## config.mk

```make
export PLATFORM = asap7
export DESIGN_NAME = preg_alloc_pool
export DESIGN_NICKNAME = d
export VERILOG_FILES = /design/src/rtl/preg_alloc_pool.sv
export SDC_FILE = /design/constraint.sdc
export NUM_CORES = 1
export LEC_CHECK = 0
export BUFFER_PORTS_ARGS = -buffer_cell BUFx2_ASAP7_75t_R
export CORE_ASPECT_RATIO = 0.9
export CORE_MARGIN = 1
export CORE_UTILIZATION = 55
export CORNER = TC
export CTS_BUF_LIST = BUFx4_ASAP7_75t_R BUFx8_ASAP7_75t_R
export DETAILED_ROUTE_END_ITERATION = 8
export GPL_TIMING_DRIVEN = 0
export PLACE_DENSITY = 0.78
export SYNTH_ARGS = -nofsm -noshare
export SYNTH_HDL_FRONTEND = slang
export SYNTH_SLANG_ARGS = --single-unit
```

## constraint.sdc

```tcl
# times in ps, capacitances in fF
create_clock -name clk -period 730 [get_ports clk]
set_input_delay 109.5 -clock clk [delete_from_list [all_inputs] [get_ports clk]]
set_output_delay 109.5 -clock clk [all_outputs]
set_load 5 [all_outputs]
```

## src/rtl/preg_alloc_pool.sv

```systemverilog
// Physical-register free pool: circular FIFO of unmapped preg indices with
// per-branch-tag head checkpoints for single-cycle squash recovery.
module preg_alloc_pool #(
    parameter int unsigned NUM_PREGS              = 64,
    parameter int unsigned NUM_AREGS              = 32,
    parameter int unsigned MAX_PREDICT_DEPTH_BITS = 2,
    localparam int unsigned PW = $clog2(NUM_PREGS),
    localparam int unsigned TW = MAX_PREDICT_DEPTH_BITS
) (
    input  logic          clk,
    input  logic          reset,
    output logic [PW-1:0] preg1,
    output logic [PW-1:0] preg2,
    output logic [PW:0]   num_free,
    input  logic [1:0]    alloc_cnt,
    input  logic          ckpt_en,
    input  logic [TW-1:0] ckpt_tag,
    input  logic          branch_shootdown,
    input  logic [TW-1:0] shootdown_tag,
    input  logic [1:0]    free_en,
    input  logic [PW-1:0] free_preg1,
    input  logic [PW-1:0] free_preg2,
    output logic          alloc_err,
    output logic          free_err
);

    localparam int unsigned NCKPT = 1 << TW;
    localparam int unsigned NINIT = NUM_PREGS - NUM_AREGS;

    logic [PW-1:0] fifo [NUM_PREGS];
    logic [PW:0]   ckpt [NCKPT];
    logic [PW:0]   head;
    logic [PW:0]   tail;
    logic [PW:0]   head_alloc;
    logic [PW:0]   head_nxt;
    logic [PW:0]   tail_nxt;
    logic [PW:0]   alloc_amt;
    logic [PW:0]   free_amt;
    logic [PW+1:0] free_total;
    logic          alloc_ok;
    logic          free_ok;
    logic [PW-1:0] head_idx_p1;
    logic [PW-1:0] tail_idx;
    logic [PW-1:0] tail_idx_p1;

    // Index arithmetic uses only the low bits; the wrap bit matters for counts only.
    assign head_idx_p1 = head[PW-1:0] + PW'(1);
    assign tail_idx    = tail[PW-1:0];
    assign tail_idx_p1 = tail[PW-1:0] + PW'(1);

    // Zero-latency presentation of the next two free indices.
    assign preg1 = fifo[head[PW-1:0]];
    assign preg2 = fifo[head_idx_p1];

    // Legality checks and next-pointer computation; both checks use registered num_free.
    always_comb begin
        alloc_amt  = (PW+1)'(alloc_cnt);
        free_amt   = (PW+1)'(free_en[0]) + (PW+1)'(free_en[1]);
        free_total = (PW+2)'(num_free) + (PW+2)'(free_amt);
        alloc_ok   = (alloc_cnt != 2'd3) && (alloc_amt <= num_free);
        free_ok    = free_total <= (PW+2)'(NUM_PREGS);

        head_alloc = head;
        if (alloc_ok) begin
            head_alloc = head + alloc_amt;
        end

        head_nxt = head_alloc;
        if (branch_shootdown) begin
            head_nxt = ckpt[shootdown_tag];
        end

        tail_nxt = tail;
        if (free_ok) begin
            tail_nxt = tail + free_amt;
        end
    end

    // Pointer, checkpoint, free-list and error-pulse state.
    always_ff @(posedge clk) begin
        if (reset) begin
            head      <= '0;
            tail      <= (PW+1)'(NINIT);
            num_free  <= (PW+1)'(NINIT);
            alloc_err <= 1'b0;
            free_err  <= 1'b0;
            for (int unsigned i = 0; i < NUM_PREGS; i++) begin
                fifo[i] <= (i < NINIT) ? PW'(NUM_AREGS + i) : '0;
            end
            for (int unsigned j = 0; j < NCKPT; j++) begin
                ckpt[j] <= '0;
            end
        end else begin
            head      <= head_nxt;
            tail      <= tail_nxt;
            num_free  <= tail_nxt - head_nxt;
            alloc_err <= !alloc_ok;
            free_err  <= !free_ok;

            // A shootdown discards a same-cycle checkpoint request.
            if (ckpt_en && !branch_shootdown) begin
                ckpt[ckpt_tag] <= head_alloc;
            end

            // Compact valid frees into consecutive tail slots.
            if (free_ok) begin
                case (free_en)
                    2'b01: fifo[tail_idx] <= free_preg1;
                    2'b10: fifo[tail_idx] <= free_preg2;
                    2'b11: begin
                        fifo[tail_idx]    <= free_preg1;
                        fifo[tail_idx_p1] <= free_preg2;
                    end
                    default: ;
                endcase
            end
        end
    end

endmodule

```

* After elaboration in Yosys (flattened, before gate mapping)
Memories as Yosys holds them, arrays and structs flattened. A register that Yosys moved wholly into a read port is not among the register bits.
Cells that the tools add are included.
** Operators by class
- Add/subtract/negate cells :: 7
- $lt $le $gt $ge :: 2
- Equal/unequal tests :: 4
- Multiplexer cells :: 32
- Bitwise logic cells :: 2
- Reductions and logical operators :: 8
** Operators by type and width (count)
- two-way mux 6 bit :: 7
- two-way mux 7 bit :: 4
- two-way mux 1 bit :: 20
- adder 7 x 2 -> 7 bit :: 2
- adder 6 x 1 -> 6 bit (second input constant) :: 2
- OR reduction 6 bit :: 2
- adder 7 x 2 -> 8 bit :: 1
- less-or-equal comparator 8 x 7 -> 1 bit (second input constant) :: 1
- less-or-equal comparator 2 x 7 -> 1 bit :: 1
- OR reduction 7 bit :: 1
- subtractor 7 bit :: 1
- equality test 2 bit (second input constant) :: 2
- logical NOT 1 bit :: 3
- adder 1 x 1 -> 2 bit :: 1
- equality test 2 x 1 -> 1 bit (second input constant) :: 1
- logical AND 1 bit :: 2
- two-way mux 2 bit :: 1
- inequality test 2 bit (second input constant) :: 1
- OR 1 bit :: 2
** Storage, ports and cells
- Bits in registers :: 23
- RAM bits :: 412
- Input port bits :: 24
- Memories :: 2
** Memories
- fifo :: depth 64, bits a word 6, rd ports 2, clocked after Yosys merged registers in 1, wr ports 64, line 30 : logic [PW-1:0] fifo [NUM_PREGS];
- ckpt :: depth 4, bits a word 7, rd ports 1, clocked after Yosys merged registers in 0, wr ports 4, line 31 : logic [PW:0] ckpt [NCKPT];

* Logic depth before layout (Yosys ltp)
Gate-level depths: netlist of run 1.
- Depth after elaboration :: 10
- Depth in mapped cells :: 16
- Mapped depth without buffers :: 12

* Worst setup path before layout of run 1
Ideal clock, no wire load.
- Path type :: register to register
- From :: reg head[0]
- To :: reg num_free[6]
- Arrival time :: 511.6 ps
- Data required time :: 710.7 ps
- Path slack :: 199.1 ps
- Cell stages (with the launch flop) :: 17
- Period minus slack after synthesis :: 530.9 ps
- Cell sequence :: DFFHQNx1 -> BUFx2 -> INVx1 -> BUFx2 -> BUFx2 -> BUFx2 -> AND2x2 -> FAx1 -> AO21x1 -> AO31x2 -> XNOR2x2 -> AO21x1 -> INVx1 -> MAJx2 -> AND3x1 -> OA31x2 -> AO211x2
** On the way
- Word-level cells in the longest chain between the ends :: 4
** Ends and longest elaborated chain
- start, declared :: line 32 : logic [PW:0] head;
- start signal, assigned :: line 94 : head <= head_nxt;
- adder 7 x 2 -> 7 bit :: line 65 : head_alloc = head + alloc_amt;
- two-way mux 7 bit * :: line 64 : if (alloc_ok) begin
- two-way mux 7 bit * :: line 69 : if (branch_shootdown) begin
- subtractor 7 bit * :: line 96 : num_free <= tail_nxt - head_nxt;
- end signal, assigned :: line 84 : num_free <= (PW+1)'(NINIT);
- end signal, assigned :: line 96
- end, declared :: line 14 : output logic [PW:0] num_free,
Every way passes the cells marked *; elsewhere a longest branch is shown, timed or not.
A chain may end at the register's enable or synchronous reset.

* Final worst setup path of run 1
- From :: reg head[1]
- To :: out preg2[0]
** On the way
- Word-level cells in the longest chain between the ends :: 2
** Ends and longest elaborated chain
- adder 6 x 1 -> 6 bit :: line 47 : assign head_idx_p1 = head[PW-1:0] + PW'(1);
- memory read (64 x 6 bit)
- end, declared :: line 13 : output logic [PW-1:0] preg2,
Every way passes these cells.

==> results.sh, run 1 <==
export IMPL_fin_crit_ps=717
export IMPL_crit_type="reg -> out"
export IMPL_final_antenna_net_count=0
export IMPL_post_cts_resized=0
export IMPL_finalSetupTns_ps=0
export IMPL_crit_family="buffers and inverters"
export IMPL_clock_latency_ps=96
export IMPL_dp_hpwl_mm=12.6
export IMPL_crit_slowest_cell="NAND2x1"
export IMPL_final_common_cell="INVx1"
export IMPL_status="completed"
export IMPL_finalMaxSlewViolations=0
export IMPL_cts_num_sinks=435
export IMPL_synthSimpleGateAreaFrac=0.204
export IMPL_antennaDiodeCount=0
export IMPL_drt_pass1_iter_count=5
export IMPL_drtIter0Drc=1816
export IMPL_start_util=0.554
export IMPL_synth_ff_type="DFFHQNx1"
export IMPL_die_area_um2=837
export IMPL_synth_area_leaders="DFFHQNx1 32%, AO222x2 11%, OA211x2 8.0%, NAND2x1 6.9%, OA222x2 5.8%"
export IMPL_path_cells="BUFx2 > BUFx2 > BUFx2 > NAND2x1 > BUFx2 > OA222x2 > AOI211x1 > OR3x1 > OA211x2 > AO21x1 > BUFx2"
export IMPL_grt_overflow=0
export IMPL_m4_usage=0.192
export IMPL_ys_ff_latch=435
export IMPL_wirelength_mm=17.9
export IMPL_r2r_slack_ps=69
export IMPL_ios=45
export IMPL_power_density_nw_per_um2=4520
export IMPL_max_freq_mhz=1400
export IMPL_port_buffers=43
export IMPL_cp_max_fo=10
export IMPL_slew_headroom=0.488
export IMPL_cts_hold_buf=0
export IMPL_p_total_mw=1.91
export IMPL_skew_ps=8.62
export IMPL_whs_ps=68.2
export IMPL_die_h_um=27.5
export IMPL_area_growth_syn_to_layout_pct=5.91
export IMPL_synthXorXnorAreaFrac=0.0101
export IMPL_grt_pass1_wl_mm=23.1
export IMPL_worst_path_largest_cell_delay_ps=59
export IMPL_crit_top_cell="BUFx2"
export IMPL_p_leak_nw=403
export IMPL_maxCapViolations=0
export IMPL_grtUsagem3=0.404
export IMPL_synth_cell_types=49
export IMPL_hp_class="reg -> reg"
export IMPL_fin_crit_sh=0.982
export IMPL_end_kind="primary output"
export IMPL_critPathRequiredTime_ps=621
export IMPL_cts_htree_levels=2
export IMPL_syn_area_um2=399
export IMPL_synth_comb_area_leader="compound AO/OA/AOI/OAI gates"
export IMPL_layout_common_cells="442 x INVx1, 435 x DFFHQNx1, 316 x NAND2x1"
export IMPL_cts_setup_buffers=0
export IMPL_die_x_um=30.4
export IMPL_post_route_drc_count=0
export IMPL_worstMarginPinSlew_ps=164
export IMPL_vdd_drop_max_mv=2.15
export IMPL_yosys_warnings=1
export IMPL_clkTransAtPathRegs_ps=16
export IMPL_synth_top_area_cell="DFFHQNx1"
export IMPL_grt_max_degree=15
export IMPL_rsz0062_at_grt="no"
export IMPL_rows=94
export IMPL_core_area_um2=720
export IMPL_vias=39700
export IMPL_crit_buf_inv=5
export IMPL_clock_path_buffers=3
export IMPL_grt_use_total=0.242
export IMPL_top_usage_layer="M2"
export IMPL_yosys_area_top_type_share=0.318
export IMPL_gp_congestion=0.840
export IMPL_hold_viol=0
export IMPL_synth_compound_area_share=0.361
export IMPL_m2_usage=0.457
export IMPL_fin_nets=3248
export IMPL_syn_avg_cell_area_um2=0.128
export IMPL_cp_arrival_ps=607
export IMPL_startpoint_type="flip-flop"
export IMPL_wl_per_cell_um=5.12
export IMPL_grt_pass1_vias=32300
export IMPL_cts_root_buf="BUFx8"
export IMPL_setup_viol=0
export IMPL_synthCells=3122
export IMPL_cts_made_buffers=53
export IMPL_syn_num_nets=3150
export IMPL_avgViaCountPerCell=11.4
export IMPL_cts_tree="built"
export IMPL_ys_seq_area_frac=0.318
export IMPL_synth_async_reset_ratio=0
export IMPL_drive_gt1_frac=0.438
export IMPL_synth_fa_ha_area_frac=0.00271
==> flip-flops by register name, summed over array words and instances, names as in the netlist <==
name and cells:
alloc_err 1, ckpt 28, fifo 384, free_err 1, head 7, num_free 7, tail 7
==> Yosys cell counts (14+ instances only) <==
master	number
AO222x2	260
OA222x2	132
INVx1	442
OAI21x1	23
NOR3x1	26
OR2x2	36
AO32x1	14
OA211x2	275
AND3x1	85
BUFx2	261
OR3x1	150
AO21x1	178
AND2x2	131
AOI211x1	19
DFFHQNx1	435
NOR2x1	68
AOI21x1	17
OA21x2	90
AO221x1	20
NAND2x1	316
XNOR2x2	23
==> logic make-up after synthesis <==
logic type | count (synthesis)
buf+inv | 728
xor+xnor | 25
flops | 435
simple gates | 866
fa+ha+maj | 6
compound gates | 1062
==> worst register-to-register path, stage delays in order (launching register included) <==
cell	delay [ps]
DFFHQNx1	49
BUFx2	37
INVx1	36
BUFx2	48
BUFx2	57
BUFx2	60
AND2x2	41
FAx1	35
AO21x1	29
AO31x2	31
XNOR2x2	44
AO21x1	31
INVx1	23
MAJx2	36
AND3x1	33
OA31x2	32
AO211x2	24
==> path summary, 6_finish.rpt <==
| kind | start | end | cells after the start |
|---|---|---|---|
| worst min-delay path | ckpt[3][5] | ckpt[3][5] | 2 |
| worst max register to register | head[0] | num_free[6] | 16 |
| worst max-delay path | head[1] | preg2[0] | 11 |
| worst min register to register | ckpt[3][5] | ckpt[3][5] | 2 |
==> per-stage QoR <==
stage | cell area, µm² | setup WS (ps) | utilization | cells
6_report | 422 | 13.2 | 0.587 | 3491
5_1_grt | 422 | 25.7 | 0.587 | 3491
4_1_cts | 422 | 42.4 | 0.587 | 3491
3_5_place_dp | 409 | 99.0 | 0.568 | 3401
3_3_place_gp | 409 | 101 | 0.568 | 3401
2_1_floorplan | 399 | 199 | - | 3122
==> area by class of cell <==
type,count,area (µm²)
timing repair buffer,43,3.13
buffer,286,22.0
fill,3650,297
clock buffer,79,12.7
tap,236,6.88
inverter,442,19.3
clock inverter,11,0.816
multi-input combinational,1959,230
sequential,435,127
==> metal layers <==
layer / routed length [µm] / up-vias / share of wire
M1: - / 11800 / -
M2: 4260 / 19500 / 0.24
M3: 6850 / 6116 / 0.38
M4: 4300 / 1800 / 0.24
M5: 1780 / 437 / 0.10
M6: 489 / 82 / 0.027
M7: 200 / - / 0.011
==> where the power goes <==
group          internal, mW  switching (mW)  total [mW]
Clock                 0.337           0.280       0.617
Sequential            0.729          0.0112       0.740
Combinational         0.200           0.351       0.551
Total                  1.27           0.642        1.91
Power figures use the tool's default switching activity.
==> run 2, diff against run 1 <==
--- a/config.mk
+++ b/config.mk
@@ -9,3 +9,3 @@
 export CORE_ASPECT_RATIO = 0.9
-export CORE_MARGIN = 1
+export CORE_MARGIN = 2
 export CORE_UTILIZATION = 55
==> constraint.sdc (replaced) <==
# times in ps, capacitances in fF
create_clock -name clk -period 730 [get_ports clk]
set_input_delay 0 -clock clk [delete_from_list [all_inputs] [get_ports clk]]
set_output_delay 0 -clock clk [all_outputs]
set_load 5 [all_outputs]
==> run 2 against run 1 <==
Critical path depth increased by 5; routed wire length is 0.96% higher; register-to-register slack worse by 5 ps; clock power fell by 2%; sequential share of layout area down 0.14 points; combinational power grew 0.7%; first-iteration DRC count is 9.9% higher; sequential power is essentially flat; via count grew 0.24%; count of clock-buffer cells in the layout down 3; worst setup slack better by 51 ps; maximum frequency rose by 7.7%; largest power group unchanged.
==> results.sh, run 2 (synthesized netlist as in run 1, its figures left out) <==
export IMPL_die_area_um2=956
export IMPL_layout_common_cells="442 x INVx1, 435 x DFFHQNx1, 334 x BUFx2"
export IMPL_grt_max_degree=14
export IMPL_slew_headroom=0.513
export IMPL_grt_pass1_vias=32600
export IMPL_post_cts_resized=0
export IMPL_maxCapViolations=0
export IMPL_worstMarginPinSlew_ps=156
export IMPL_cp_arrival_ps=752
export IMPL_p_leak_nw=405
export IMPL_worstReg2RegStart="head[0]"
export IMPL_status="completed"
export IMPL_critPathRequiredTime_ps=817
export IMPL_startpoint_type="flip-flop"
export IMPL_avgViaCountPerCell=11.3
export IMPL_place_ws_ps=96.9
export IMPL_setup_slack_ps=64.5
export IMPL_final_common_cell="INVx1"
export IMPL_vdd_drop_max_mv=2.25
export IMPL_clkTransAtPathRegs_ps=16
export IMPL_fin_crit_ps=666
export IMPL_antennaDiodeCount=0
export IMPL_fin_nets=3277
export IMPL_drtIter0Drc=1995
export IMPL_cts_num_sinks=435
export IMPL_cp_max_fo=10
export IMPL_post_route_drc_count=0
export IMPL_hp_class="in -> reg"
export IMPL_placed_cell_area_um2=409
export IMPL_gp_congestion=0.816
export IMPL_ios=45
export IMPL_area_growth_syn_to_layout_pct=6.40
export IMPL_critPathLaunch="head[0]"
export IMPL_regMostFlops="fifo"
export IMPL_dp_hpwl_mm=12.7
export IMPL_end_kind="flip-flop"
export IMPL_wl_per_cell_um=5.13
export IMPL_wirelength_mm=18.1
export IMPL_multi_input_area_um2=230
export IMPL_cts_tree="built"
export IMPL_reg_top3="fifo: 384 flops, ckpt: 28 flops"
export IMPL_cts_root_buf="BUFx8"
export IMPL_fin_crit_sh=0.912
export IMPL_grt_overflow=0
export IMPL_cts_htree_levels=2
export IMPL_grt_pass1_wl_mm=23.3
export IMPL_clock_path_buffers=3
export IMPL_nFillCells=3570
export IMPL_port_buffers=43
export IMPL_vias=39800
export IMPL_rows=93
export IMPL_die_h_um=29.5
export IMPL_skew_ps=10.1
export IMPL_finalSetupTns_ps=0
export IMPL_power_density_nw_per_um2=4480
export IMPL_core_area_um2=711
export IMPL_rsz0062_at_grt="no"
export IMPL_final_antenna_net_count=0
export IMPL_clock_latency_ps=98
export IMPL_grt_use_total=0.213
export IMPL_drt_pass1_iter_count=8
export IMPL_start_util=0.561
export IMPL_finalMaxSlewViolations=0
export IMPL_largest_reg_flops=384
export IMPL_max_freq_mhz=1500
export IMPL_cts_hold_buf=30
export IMPL_seq_area_um2=127
export IMPL_final_area_um2=424
export IMPL_cts_setup_buffers=0
export IMPL_setup_viol=0
export IMPL_cts_made_buffers=52
export IMPL_drive_gt1_frac=0.443
export IMPL_hold_viol=0
export IMPL_hp_start="shootdown_tag[1]"
export IMPL_crit_type="reg -> reg"
export IMPL_die_x_um=32.4
==> run 2: changes by cell type in the layout (fill, tap and decap cells not counted) <==
| cell | delta |
|---|---|
| INVx6 | -1 |
| BUFx2 | +30 |
| BUFx8 | -1 |
| INVx3 | +1 |
| INVx4 | -1 |
| BUFx4 | -2 |
| INVx2 | +6 |
==> run 2: final cells by class <==
type,count,area share
multi-input cells,1959,0.543
flip-flops and latches,435,0.299
plain buffers,286,0.0519
inverters,442,0.0456
clock buffers,76,0.0291
well taps,233,0.0160
repair buffers,73,0.0125
clock inverters,16,0.00244
==> run 2: power by group <==
part / switching, mW / leakage [nW] / internal [mW]
combinational: 0.352 / 293 / 0.202
sequential: 0.0112 / 94.6 / 0.729
clock: 0.278 / 17.6 / 0.328
==> run 2: path summary, 6_finish.rpt <==
kind              cells past startpoint     endpoint  slack (ps)
hold / removal                        5      head[2]           2
hold reg to reg                       2   ckpt[1][2]          67
setup reg to reg                     16  num_free[6]          64
setup / recovery                     16  num_free[6]          64
==> run 2: per-stage QoR <==
step | hold slack [ps] | std cells | util | power, mW
final | 2.05 | 3520 | 0.597 | 1.90
after global routing | 3.72 | 3520 | 0.597 | 1.90
after CTS | 2.19 | 3520 | 0.597 | 1.85
after detailed placement | 67.0 | 3398 | 0.575 | 1.28
after global placement | 66.5 | 3398 | 0.575 | 1.28
after floorplan | 42.2 | 3122 | - | 1.14
==> run 2: routing by layer <==
layer,up-vias,wire (µm),track usage
M7,-,124,0.0123
M6,60,363,0.0215
M5,331,1910,0.124
M4,1752,4320,0.165
M3,6261,7040,0.365
M2,19500,4300,0.393
M1,11900,-,-
==> run 2: worst max-delay path, stage by stage, from the launching register on <==
cell      delay, ps
DFFHQNx1         50
BUFx2            38
INVx1            32
BUFx2            48
BUFx2            51
BUFx2            57
AND2x2           38
FAx1             37
AO21x1           30
AO31x2           31
XNOR2x2          44
AO21x1           32
INVx1            24
MAJx2            36
AND3x1           34
OA31x2           32
AO211x2          24
==> run 3, diff against run 2 <==
- REMOVE_ABC_BUFFERS: unset -> 1
==> run 3 against run 2 <==
The flow now finishes with violations (max-slew violations); via count down 16%; non-clock buffer count down 228; critical endpoint is now preg1[4]; total power down 3.0%; cell count down 6.4%; clock power about the same; first-iteration DRC count down 30%; global-route usage down 7.2 points; design area down 0.88%; routed wire length down 33%; sequential share of layout area up 0.29 points; die area unchanged.
==> results.sh, run 3 (synthesized netlist as in run 1, its figures left out) <==
export IMPL_wirelength_mm=12.0
export IMPL_clkTransAtPathRegs_ps=16
export IMPL_hp_class="in -> reg"
export IMPL_port_buffers=44
export IMPL_rows=93
export IMPL_drive_gt1_frac=0.407
export IMPL_power_density_nw_per_um2=4390
export IMPL_fin_crit_ps=725
export IMPL_antennaDiodeCount=0
export IMPL_finalSetupTns_ps=0
export IMPL_finalMaxSlewViolations=5
export IMPL_place_ws_ps=15.8
export IMPL_setup_slack_ps=5.14
export IMPL_fin_cells=3294
export IMPL_slew_headroom=-0.00147
export IMPL_critPathRequiredTime_ps=730
export IMPL_hp_start="free_preg2[4]"
export IMPL_cp_max_fo=48
export IMPL_r2r_slack_ps=35
export IMPL_drtIter0Drc=1389
export IMPL_regMostFlops="fifo"
export IMPL_placed_cell_area_um2=401
export IMPL_grt_max_degree=72
export IMPL_multi_input_area_um2=231
export IMPL_core_area_um2=711
export IMPL_wl_per_cell_um=3.66
export IMPL_whs_ps=1.16
export IMPL_final_common_cell="INVx1"
export IMPL_drt_pass1_iter_count=5
export IMPL_dp_cells=3156
export IMPL_max_freq_mhz=1380
export IMPL_vdd_drop_max_mv=1.64
export IMPL_rsz0062_at_grt="no"
export IMPL_setup_viol=0
export IMPL_final_area_um2=420
export IMPL_cts_root_buf="BUFx8"
export IMPL_avgViaCountPerCell=10.2
export IMPL_clock_latency_ps=93
export IMPL_worst_path_largest_cell_delay_ps=99
export IMPL_seq_area_um2=127
export IMPL_path_cells="BUFx16f > BUFx16f > BUFx24 > INVx2 > NAND2x2 > OA222x2 > NAND2x1 > OA211x2 > OR3x1 > OA211x2 > AO21x1 > BUFx2"
export IMPL_reg2reg_depth=15
export IMPL_p_leak_nw=410
export IMPL_skew_ps=6.98
export IMPL_start_util=0.561
export IMPL_fin_crit_sh=0.993
export IMPL_dp_hpwl_mm=7.63
export IMPL_end_kind="primary output"
export IMPL_final_antenna_net_count=0
export IMPL_r2r_end="num_free[6]"
export IMPL_die_area_um2=956
export IMPL_die_x_um=32.4
export IMPL_crit_type="reg -> out"
export IMPL_cts_tree="built"
export IMPL_crit_slowest_cell="DFFHQNx3"
export IMPL_grt_pass1_vias=28600
export IMPL_layout_common_cells="437 x INVx1, 431 x DFFHQNx1, 314 x NAND2x1"
export IMPL_maxCapViolations=0
export IMPL_clock_path_buffers=3
export IMPL_fin_nets=3052
export IMPL_die_h_um=29.5
export IMPL_p_total_mw=1.84
export IMPL_final_util=0.592
export IMPL_cts_htree_levels=2
export IMPL_largest_reg_flops=384
export IMPL_gp_congestion=0.622
export IMPL_grt_pass1_wl_mm=17.0
export IMPL_cts_made_buffers=50
export IMPL_hold_depth=3
export IMPL_grt_use_total=0.141
export IMPL_grt_overflow=0
export IMPL_hold_end="fifo[13][4]"
export IMPL_ios=45
export IMPL_reg_top3="fifo: 384 flops, ckpt: 28 flops"
export IMPL_cp_arrival_ps=725
export IMPL_hold_viol=0
export IMPL_nFillCells=3307
export IMPL_startpoint_type="flip-flop"
export IMPL_post_route_drc_count=0
export IMPL_violations="max-slew violations"
export IMPL_worstMarginPinSlew_ps=320
export IMPL_status="finished with violations"
export IMPL_worstReg2RegStart="head[1]"
export IMPL_area_growth_syn_to_layout_pct=5.46
export IMPL_vias=33600
export IMPL_cts_num_sinks=435
[run 3: changes by cell type in the layout (fill, tap and decap cells not counted), sizes merged]
cell / change
BUF: -221
INV: -10
XNOR2: +4
NAND2: +1
[run 3: timing repair]
action / in CTS / in global routing
resized for setup: 4 / 5
pin swaps: 2 / 2
setup buffers: 0 / 0
endpoints found under the setup margin: 12 / 12
hold buffers: 32 / 6
gates cloned: 0 / 5
endpoints found under the hold margin: 99 / 53
[run 3: power breakdown]
group | total, mW | switching, mW | internal (mW)
logic | 0.487 | 0.273 | 0.214
registers | 0.749 | 0.0198 | 0.729
clock network | 0.608 | 0.262 | 0.346
total | 1.84 | 0.556 | 1.29
[run 3: worst max path at each step]
stage	cells after the start	start	slack, ps	to
6_report	12	head[1]	5	preg1[4]
3_5_place_dp	8	head[3]	16	preg2[5]
5_1_grt	12	head[1]	2	preg2[0]
4_1_cts	12	head[1]	0.2	preg2[0]
3_3_place_gp	9	head[1]	-3453	preg1[1]
2_1_floorplan	8	head[1]	-2426	preg1[2]
[run 3: layout make-up]
type | count | share of cell area
Multi-Input combinational cell | 1964 | 0.551
Sequential cell | 435 | 0.302
Clock buffer | 83 | 0.0314
Clock inverter | 6 | 0.00108
Inverter | 442 | 0.0462
Timing Repair Buffer | 131 | 0.0526
Tap cell | 233 | 0.0162
[run 3: metal layers]
metal / vias to the layer above / GRT usage / routed length, µm
M3: 3901 / 0.277 / 5580
M4: 398 / 0.0590 / 2470
M7: - / 0.000351 / 3
M6: 2 / 0.00331 / 50
M2: 17900 / 0.322 / 3560
M1: 11400 / - / -
M5: 38 / 0.0302 / 372
[run 3: critical path, delay by kind of cell (launching register included)]
family	cells	cell delay, ps
buf+inv	5	193
compound gates	4	172
simple gates	3	115
flops	1	99
